## config.mk

```make
export PLATFORM = ihp-sg13g2
export DESIGN_NAME = cpu_run_checker_tbl
export DESIGN_NICKNAME = d
export VERILOG_FILES = /design/src/rtl/cpu_run_checker_pkg.sv /design/src/rtl/cpu_run_checker_tbl.sv
export SDC_FILE = /design/constraint.sdc
export NUM_CORES = 1
export LEC_CHECK = 0
export BUFFER_PORTS_ARGS = -buffer_cell sg13g2_buf_2
export CORE_MARGIN = 25
export CORE_UTILIZATION = 30
export CTS_CLUSTER_SIZE = 8
export DETAILED_ROUTE_END_ITERATION = 7
export SYNTH_ARGS = -nofsm -noshare
export SYNTH_HDL_FRONTEND = slang
export SYNTH_SLANG_ARGS = --single-unit
```

## constraint.sdc

```tcl
create_clock -name clk -period 0.8 [get_ports clk]
set_input_delay 0.16 -clock clk [delete_from_list [all_inputs] [get_ports clk]]
set_output_delay 0.16 -clock clk [all_outputs]
set_load 0.02 [all_outputs]
```

## src/rtl/cpu_run_checker_pkg.sv

```systemverilog
// Shared types for the CPU run checker: FSM state encoding and the
// layout of one expected-value table entry {vld, reg, value}.
package cpu_run_checker_pkg;

   // Sequencer states, exposed on the debug port of the top.
   typedef enum logic [2:0] {
      ST_IDLE  = 3'd0,
      ST_HOLD  = 3'd1,
      ST_RUN   = 3'd2,
      ST_CHECK = 3'd3,
      ST_DONE  = 3'd4
   } state_t;

   // Table-entry field widths: the valid flag is one bit, the register
   // index and expected value take the widths of the core they check.
   localparam int TBL_VLD_W = 1;

   // Packed entry width for a given register-index and data width.
   function automatic int tbl_entry_w(input int reg_w, input int data_w);
      return TBL_VLD_W + reg_w + data_w;
   endfunction

endpackage

```

## src/rtl/cpu_run_checker_tbl.sv

```systemverilog
// Expected-value table: NUM_CHK entries of {vld, reg, value}, one
// synchronous write port, one combinational read port indexed by the scan.
module cpu_run_checker_tbl
   import cpu_run_checker_pkg::*;
#(
   parameter int DATA_W  = 32,
   parameter int REG_W   = 5,
   parameter int NUM_CHK = 4,
   parameter int CHK_W   = 2
) (
   input  logic              clk,
   input  logic              rst,
   input  logic              wr_en,
   input  logic [CHK_W-1:0]  wr_sel,
   input  logic              wr_vld,
   input  logic [REG_W-1:0]  wr_reg,
   input  logic [DATA_W-1:0] wr_val,
   input  logic [CHK_W-1:0]  rd_sel,
   output logic              rd_vld,
   output logic [REG_W-1:0]  rd_reg,
   output logic [DATA_W-1:0] rd_val
);
   localparam int ENT_W = tbl_entry_w(REG_W, DATA_W);

   logic [ENT_W-1:0] mem_q [NUM_CHK];

   // Reset clears every entry to {invalid, reg 0, value 0}; writes land next cycle.
   always_ff @(posedge clk) begin
      if (rst) begin
         for (int i = 0; i < NUM_CHK; i++) begin
            mem_q[i] <= '0;
         end
      end else if (wr_en) begin
         mem_q[wr_sel] <= {wr_vld, wr_reg, wr_val};
      end
   end

   assign {rd_vld, rd_reg, rd_val} = mem_q[rd_sel];

endmodule

```

==> results of run 1 <==
[kinds of logic after synthesis]
group / after synthesis / synth area share (%)
buf+inv: 67 / 6.486
simple gates: 232 / 18.00
mux: 76 / 15.19
flops: 152 / 52.92
compound gates: 114 / 7.350
other cells: 1 / 0.05158
[per-stage QoR]
| step | setup WS, ns | hold slack [ns] |
|---|---|---|
| 6_report | -0.2485 | 0.02728 |
| 5_1_grt | -0.3334 | 0.005644 |
| 4_1_cts | -0.2938 | 0.0001072 |
| 3_5_place_dp | -0.1682 | 0.2885 |
| 3_3_place_gp | -0.1641 | 0.2804 |
| 2_1_floorplan | -0.01103 | 0.2711 |
[worst min-delay path: cells and delay by family]
family | cells | cell delay (ns)
compound gates | 1 | 0.06
buf+inv | 1 | 0.06
simple gates | 1 | 0.07
[layer usage]
layer	track usage (%)	wire length, um	vias to the layer above	share of wire, %
Metal1	-	-	3135	-
Metal2	12.80	15390	2501	56
Metal3	8.122	11830	41	43
Metal4	0	199	8	0.72
Metal5	0	25	-	0.091
[area by class of cell]
type / count / area (um^2)
clock buffers: 49 / 1504
multi-input cells: 422 / 5704
tie cells: 152 / 1103
flip-flops and latches: 152 / 7490
inverters: 1 / 5.443
clock inverters: 8 / 43.55
fillers: 2689 / 26160
repair buffers: 271 / 3710
[layout by cell type (no fill, tap or decap)]
cell type | netlist | routed
mux2_1 | 38 | 38
buf_2 | 36 | 82
dlygate4sd3_1 | 0 | 23
buf_4 | 17 | 35
tiehi | 1 | 152
nor3_2 | 1 | 1
nand3b_1 | 116 | 116
dfrbpq_1 | 152 | 128
nand2b_1 | 38 | 38
buf_1 | 1 | 75
dfrbpq_2 | 0 | 24
o21ai_1 | 114 | 114
buf_8 | 10 | 79
nor2b_1 | 76 | 76
buf_16 | 2 | 26
inv_1 | 1 | 9
nand3_1 | 1 | 1
mux4_1 | 38 | 38
[power by group through the flow]
stage	clock, uW	combinational, uW	sequential, uW
after floorplan	0	1050	10700
after global placement	0	1560	10800
after detailed placement	0	1580	10800
after CTS	8830	1690	10700
after global routing	9230	1860	10700
final	8630	1720	10700
[timing repair]
item                       CTS  global route
hold endpoints to repair    34             3
hold buffers                21             2
setup endpoints to repair   38            38
gates resized for setup     21            21
setup buffers               18            10
[final timing paths]
check	to	depth (start not counted)
worst min-delay path	mem_q[3][30]$_DFFE_PP_	3
worst max-delay path	rd_val[15]	2
worst min register to register	mem_q[1][35]$_SDFFCE_PN0P_	2
worst max register to register	mem_q[3][3]$_DFFE_PP_	4
==> results.sh, run 1 <==
export IMPL_run_status="finished with violations"
export IMPL_violations="max-fanout violations, negative setup slack"
export IMPL_fin_total_pwr_uw=21060
export IMPL_worstHoldPathType="in -> reg"
export IMPL_drv_fanout=1
export IMPL_drt_wl_total_mm=27.45
export IMPL_power_share_sequential_pct=50.8
export IMPL_synth_avg_cell_area_um2=21.92
export IMPL_antennaDiodeCount=0
export IMPL_post_route_min_period_ns=1.048
export IMPL_path_max_fanout=2
export IMPL_finalSetupViolCount=38
export IMPL_ys_ff_latch=152
export IMPL_area_growth_pct=39.02
export IMPL_cp_cell_sequence="mux4_1 -> buf_2"
export IMPL_path_class="reg -> out"
export IMPL_antenna_left=0
export IMPL_yosys_top_cells_area="dfrbpq_1, nand3b_1, mux4_1"
export IMPL_drc=0
export IMPL_start_util_pct=30.77
export IMPL_fin_tns_setup_ns=-8.114
export IMPL_skew_ns=0
export IMPL_coreArea_mm2=0.04572
export IMPL_rows=56
export IMPL_switchingPower_uw=3449
export IMPL_slew_viol_final=0
export IMPL_fmax_mhz=953.8
export IMPL_yosys_cell_count_top_type="dfrbpq_1"
export IMPL_yosys_warnings=1
export IMPL_die_w_um=266.6
export IMPL_ys_flop_type="dfrbpq_1"
export IMPL_grt_pass1_vias=6322
export IMPL_placedInstanceArea_mm2=0.01714
export IMPL_clk_latency_ns=0.36
export IMPL_slowest_delay_ns=0.22
export IMPL_grt_max_degree=17
export IMPL_viasPerCell=5.389
export IMPL_gp_congestion=0.4859
export IMPL_pwr_share_comb_pct=8.2
export IMPL_dpl_cell_count=947
export IMPL_cpMaxStageDelayCell="mux4_1"
export IMPL_firstDrtPassIters=4
export IMPL_clk_path_buf_depth=3
export IMPL_nets=1094
export IMPL_synthDistinctLibCells=16
export IMPL_crit_arrival_ns=0.89
export IMPL_powerDensity_mw_per_mm2=1077
export IMPL_overflow=0
export IMPL_fin_ws_ns=-0.2485
export IMPL_tightest_slew_ns=0.1733
export IMPL_io_buffers=82
export IMPL_grt_antenna_before_repair=0
export IMPL_grt_util_all_layers_pct=5.115
export IMPL_p_leak_uw=1.793
export IMPL_dieArea_mm2=0.07106
export IMPL_yosysTopAreaCell="dfrbpq_1"
export IMPL_layout_cells_non_filler=1055
export IMPL_synth_seq_area_share_pct=52.92
export IMPL_crit_family="multiplexers"
export IMPL_htreeDepth=5
export IMPL_critical_path_n_buffers_inverters=1
export IMPL_wl_per_cell_um=26.02
export IMPL_drt_iter0_drc=216
export IMPL_p_int_uw=17610
export IMPL_start_kind="register"
export IMPL_netlist_area_mm2=0.01407
export IMPL_vias=5685
export IMPL_dp_hpwl_mm=20.88
export IMPL_cts_made_buffers=49
export IMPL_swShare_pct=16.37
export IMPL_timing_final_crit_share_pct=131.1
export IMPL_finalHoldViolations=0
export IMPL_drive_above_1_share_pct=23.41
export IMPL_clk_pin_slew_ns=0.03
export IMPL_clkSinkCount=152
export IMPL_synth_cells=642
export IMPL_worstReg2RegStart="mem_q[3][3]$_DFFE_PP_"
export IMPL_cts_tree="done"
export IMPL_pin_count=83
export IMPL_die_y_um=266.6
export IMPL_required_ns=0.64
export IMPL_synth_common_cells="dfrbpq_1, nand3b_1, o21ai_1, nor2b_1"
export IMPL_cp_end_kind="primary output"
export IMPL_largest_register_ffs=152
export IMPL_stdcell_area_mm2=0.01956
export IMPL_largest_registers="mem_q: 152 flops"
export IMPL_synth_top_area_share_pct=52.92
export IMPL_p_clk_share_pct=41.0
export IMPL_rsz0062_at_grt="true"
export IMPL_ir_drop_uv=33460
export IMPL_r2r_setup_slack_ns=0.20
export IMPL_timing_slew_headroom_pct=93.09
export IMPL_fin_util_pct=42.78
export IMPL_cts_root_buf="buf_8"
export IMPL_critPathLaunch="mem_q[2][15]$_SDFFCE_PN0P_"
export IMPL_grt_pass1_wl_mm=42.52
export IMPL_nWellTaps=0
export IMPL_min_from="wr_val[30]"
export IMPL_max_cap_violations=0
export IMPL_regMostFlops="mem_q"
Power figures use the tool's default switching activity.
==> run 2: changes to the inputs <==
==> constraint.sdc (replaced) <==
create_clock -name clk -period 0.8 [get_ports clk]
set_input_delay 0.08 -clock clk [delete_from_list [all_inputs] [get_ports clk]]
set_output_delay 0.08 -clock clk [all_outputs]
set_load 0.02 [all_outputs]
==> run 2 against run 1 <==
Compared with the run above:
- routed wire length rose by 4.0%
- highest routed layer is now Metal4
- global-route usage rose by 0.17 points
- the run still ends with max-fanout violations, negative setup slack unresolved
- non-clock buffer count rose by 22
- critical endpoint is now rd_val[29]
- cell count rose by 2.1%
- critical path type unchanged
==> results.sh, run 2 (synthesis gave the netlist of run 1 again) <==
export IMPL_worstHoldPathType="in -> reg"
export IMPL_grt_max_degree=17
export IMPL_coreArea_mm2=0.04572
export IMPL_layout_commonest_cell="tiehi"
export IMPL_clk_latency_ns=0.37
export IMPL_fmax_mhz=1009
export IMPL_holdWs_ns=0.05811
export IMPL_firstDrtPassIters=4
export IMPL_drv_fanout=1
export IMPL_antennaDiodeCount=0
export IMPL_fin_tns_setup_ns=-5.329
export IMPL_viasPerCell=5.419
export IMPL_wl_metal4_um=265
export IMPL_timing_slew_headroom_pct=92.01
export IMPL_stdcell_area_mm2=0.01986
export IMPL_nWellTaps=0
export IMPL_powerDensity_mw_per_mm2=1065
export IMPL_r2r_end="mem_q[0][9]$_SDFFCE_PN0P_"
export IMPL_antenna_left=0
export IMPL_timing_final_crit_share_pct=123.8
export IMPL_wl_metal2_mm=16.02
export IMPL_vias=5836
export IMPL_fin_ws_ns=-0.1906
export IMPL_htreeDepth=5
export IMPL_dp_hpwl_mm=21.42
export IMPL_rows=56
export IMPL_drive_above_1_share_pct=22.75
export IMPL_cp_end_kind="primary output"
export IMPL_die_w_um=266.6
export IMPL_rsz0062_at_grt="true"
export IMPL_drt_wl_total_mm=28.54
export IMPL_pin_count=83
export IMPL_regMostFlops="mem_q"
export IMPL_violations="max-fanout violations, negative setup slack"
export IMPL_wl_metal3_mm=12.26
export IMPL_dieArea_mm2=0.07106
export IMPL_final_cell_mix="tiehi, dfrbpq_1, nand3b_1"
export IMPL_io_buffers=82
export IMPL_grt_pass1_vias=6360
export IMPL_clk_path_buf_depth=3
export IMPL_critPathLaunch="mem_q[3][29]$_DFFE_PP_"
export IMPL_skew_ns=0
export IMPL_finalHoldViolations=0
export IMPL_overflow=0
export IMPL_p_leak_uw=1.776
export IMPL_drc=0
export IMPL_cts_made_buffers=49
export IMPL_grt_antenna_before_repair=0
export IMPL_path_class="reg -> out"
export IMPL_gp_congestion=0.4818
export IMPL_crit_arrival_ns=0.91
export IMPL_run_status="finished with violations"
export IMPL_slew_viol_final=0
export IMPL_dpl_cell_count=949
export IMPL_start_util_pct=30.77
export IMPL_worstReg2RegStart="mem_q[0][9]$_SDFFCE_PN0P_"
export IMPL_r2r_setup_slack_ns=0.21
export IMPL_cts_tree="done"
export IMPL_layout_cells_non_filler=1077
export IMPL_clkSinkCount=152
export IMPL_largest_register_ffs=152
export IMPL_path_max_fanout=2
export IMPL_rr_worst_depth=3
export IMPL_grt_pass1_wl_mm=43.60
export IMPL_largest_registers="mem_q: 152 flops"
export IMPL_die_y_um=266.6
export IMPL_max_cap_violations=0
export IMPL_ir_drop_uv=14660
export IMPL_required_ns=0.72
export IMPL_grt_util_all_layers_pct=5.280
export IMPL_area_growth_pct=41.16
export IMPL_drt_iter0_drc=235
export IMPL_finalSetupViolCount=38
export IMPL_wl_per_cell_um=26.50
export IMPL_post_route_min_period_ns=0.9906
export IMPL_cp_endpoint="rd_val[29]"
export IMPL_placedInstanceArea_mm2=0.01709
export IMPL_cts_root_buf="buf_8"
export IMPL_tightest_slew_ns=0.2004
export IMPL_dp_slack_ns=-0.1892
export IMPL_clk_pin_slew_ns=0.03
export IMPL_start_kind="register"
export IMPL_nets=1116
[run 2: changes by cell type in the layout (fill, tap and decap cells not counted), sizes merged]
cell and change:
buf +7, dlygate4sd3 +15
[run 2: final cells by class]
type	instances	area (um^2)
clock buffer	49	1504
sequential	152	7510
tie	152	1103
timing repair buffer	293	3992
fill	2685	25860
clock inverter	8	43.55
inverter	1	5.443
multi-input combinational	422	5704
[run 2: worst max-delay path, cell delays in order (launching register included)]
cell and delay, ns:
dfrbpq_2 0.18, mux4_1 0.25, buf_8 0.11
[run 2: report_power, final]
part | switching [uW] | internal (uW)
Sequential | 80.5 | 10600
Combinational | 711 | 1080
Clock | 2690 | 5950
[run 2: how the worst min path moves through the flow]
stage | startpoint | slack (ns) | cells after the start | endpoint
global route | wr_en | 0.06 | 4 | mem_q[2][0]$_SDFFCE_PN0P_
finish | wr_en | 0.06 | 4 | mem_q[2][0]$_SDFFCE_PN0P_
detailed placement | mem_q[1][13]$_SDFFCE_PN0P_ | 0.29 | 2 | mem_q[1][13]$_SDFFCE_PN0P_
floorplan | wr_val[0] | 0.22 | 2 | mem_q[3][0]$_DFFE_PP_
global placement | mem_q[1][15]$_SDFFCE_PN0P_ | 0.28 | 2 | mem_q[1][15]$_SDFFCE_PN0P_
CTS | wr_en | 0.05 | 4 | mem_q[2][0]$_SDFFCE_PN0P_
[run 2: metal layers]
layer   GRT usage (%)  part of all wire (%)  vias up
Metal3          8.377                    43       42
Metal2          13.22                    56     2623
Metal1              -                     -     3171
Metal4              0                  0.93        0
Metal5              0                     0        -
[run 2: metrics by stage]
stage	power [uW]	util, %
6_report	21150	43.44
5_1_grt	21830	43.44
4_1_cts	21260	42.76
3_5_place_dp	12370	37.37
3_3_place_gp	12340	37.35
2_1_floorplan	11770	-
[run 2: repair_timing]
| action | in CTS | in global routing |
|---|---|---|
| resized for setup | 19 | 37 |
| pin swaps | 0 | 0 |
| hold buffers | 38 | 0 |
| endpoints found under the setup margin | 38 | 38 |
| setup buffers | 17 | 16 |
| hold endpoints to repair | 152 | 0 |
==> run 3: changes to the inputs <==
Settings changed: REMOVE_ABC_BUFFERS from default to 1.
==> run 3 against run 2 <==
Compared with the run above:
- the flow still finishes with violations (max-fanout violations, negative setup slack)
- via count decreased by 1.2%
- maximum frequency increased by 1.4%
- worst hold slack about the same
- core utilization increased by 0.24 points
- cell area increased by 0.55%
- global-route usage decreased by 0.18 points
==> results.sh, run 3 (synthesis gave the netlist of run 1 again) <==
export IMPL_nFillCells=2640
export IMPL_grt_max_degree=17
export IMPL_final_cell_mix="tiehi, dfrbpq_1, nand3b_1"
export IMPL_largest_register_ffs=152
export IMPL_crit_arrival_ns=0.90
export IMPL_fin_tns_setup_ns=-5.342
export IMPL_fmax_mhz=1023
export IMPL_finalHoldViolations=0
export IMPL_final_seq_area_mm2=0.007503
export IMPL_wl_metal4_um=85
export IMPL_drv_fanout=1
export IMPL_holdWs_ns=0.05784
export IMPL_dieArea_mm2=0.07106
export IMPL_drt_iter0_drc=200
export IMPL_firstDrtPassIters=4
export IMPL_die_y_um=266.6
export IMPL_overflow=0
export IMPL_finalSetupViolCount=38
export IMPL_path_class="reg -> out"
export IMPL_wl_metal3_mm=12.02
export IMPL_ir_drop_uv=15540
export IMPL_htreeDepth=5
export IMPL_clk_path_buf_depth=3
export IMPL_post_route_min_period_ns=0.9772
export IMPL_placedInstanceArea_mm2=0.01716
export IMPL_path_max_fanout=2
export IMPL_timing_slew_headroom_pct=93.00
export IMPL_dpl_cell_count=949
export IMPL_wl_per_cell_um=25.63
export IMPL_cp_end_kind="primary output"
export IMPL_rsz0062_at_grt="true"
export IMPL_clkSinkCount=152
export IMPL_vias=5764
export IMPL_stdcell_area_mm2=0.01997
export IMPL_cts_made_buffers=49
export IMPL_timing_final_crit_share_pct=122.2
export IMPL_violations="max-fanout violations, negative setup slack"
export IMPL_powerDensity_mw_per_mm2=1058
export IMPL_cp_cell_sequence="mux4_1 -> buf_8"
export IMPL_skew_ns=0
export IMPL_pin_count=83
export IMPL_tightest_slew_ns=0.1756
export IMPL_drt_wl_total_mm=27.63
export IMPL_antenna_left=0
export IMPL_io_buffers=82
export IMPL_multi_input_area_mm2=0.005704
export IMPL_gp_congestion=0.4830
export IMPL_grt_util_all_layers_pct=5.099
export IMPL_antennaDiodeCount=0
export IMPL_max_cap_violations=0
export IMPL_layout_cells_non_filler=1078
export IMPL_regMostFlops="mem_q"
export IMPL_start_util_pct=30.77
export IMPL_fin_ws_ns=-0.1772
export IMPL_coreArea_mm2=0.04572
export IMPL_fin_total_pwr_uw=21140
export IMPL_viasPerCell=5.347
export IMPL_cpMaxStageDelayCell="mux4_1"
export IMPL_p_leak_uw=1.780
export IMPL_grt_antenna_before_repair=0
export IMPL_required_ns=0.72
export IMPL_rows=56
export IMPL_start_kind="register"
export IMPL_drc=0
export IMPL_cts_root_buf="buf_8"
export IMPL_slew_viol_final=0
export IMPL_slowest_delay_ns=0.24
export IMPL_nWellTaps=0
export IMPL_layout_commonest_cell="tiehi"
export IMPL_wl_metal2_mm=15.52
export IMPL_clk_pin_slew_ns=0.03
export IMPL_grt_pass1_vias=6241
export IMPL_largest_registers="mem_q: 152 flops"
export IMPL_grt_pass1_wl_mm=42.65
export IMPL_run_status="finished with violations"
export IMPL_area_growth_pct=41.93
export IMPL_drive_above_1_share_pct=23.65
export IMPL_clk_latency_ns=0.37
export IMPL_dp_hpwl_mm=21.02
export IMPL_cts_tree="done"
export IMPL_worstHoldPathType="in -> reg"
export IMPL_die_w_um=266.6
export IMPL_nets=1117
-- run 3: changes by cell type in the layout (fill, tap and decap cells not counted), sizes merged --
cell  change
buf       +1
-- run 3: cell type report --
cell class              instances  share of cell area, %
clock inverters                 8                 0.2180
inverters                       1                0.02726
multi-input cells             422                  28.56
tie cells                     152                  5.524
flip-flops and latches        152                  37.57
clock buffers                  49                  7.532
repair buffers                294                  20.57
-- run 3: worst max-delay path, delay by kind of cell (launching register included) --
family,cells,cell delay [ns]
buf+inv,1,0.11
flops,1,0.18
mux,1,0.24
-- run 3: timing repair --
| action | in CTS | in global routing |
|---|---|---|
| setup endpoints to repair | 38 | 38 |
| hold buffers | 38 | 0 |
| gates cloned | 0 | 0 |
| gates resized for setup | 23 | 33 |
| hold endpoints to repair | 152 | 0 |
| setup buffers | 22 | 12 |
-- run 3: final timing paths --
check | startpoint | to | slack [ns] | cells past startpoint
worst max-delay path | mem_q[3][27]$_DFFE_PP_ | rd_val[27] | -0.18 | 2
worst min-delay path | wr_en | mem_q[3][31]$_DFFE_PP_ | 0.06 | 4
worst max register to register | mem_q[2][6]$_SDFFCE_PN0P_ | mem_q[2][6]$_SDFFCE_PN0P_ | 0.22 | 4
worst min register to register | mem_q[3][7]$_DFFE_PP_ | mem_q[3][7]$_DFFE_PP_ | 0.29 | 2
-- run 3: where the power goes --
| part | total (uW) | internal [uW] | switching (uW) |
|---|---|---|---|
| clock network | 8620 | 5950 | 2670 |
| registers | 10700 | 10600 | 81.0 |
| logic | 1800 | 1100 | 703 |
-- run 3: layer usage --
metal / part of all wire (%) / GRT usage (%) / up-vias
Metal4: 0.31 / 0 / 0
Metal1: - / - / 3179
Metal3: 44 / 8.249 / 27
Metal5: 0 / 0 / -
Metal2: 56 / 12.57 / 2558
-- run 3: stage by stage --
step	worst slack (ns)	utilization [%]
after floorplan	-1.197	-
after global placement	-0.08032	37.49
after detailed placement	-0.2853	37.52
after CTS	-0.2096	43.04
after global routing	-0.2416	43.68
final	-0.1772	43.68
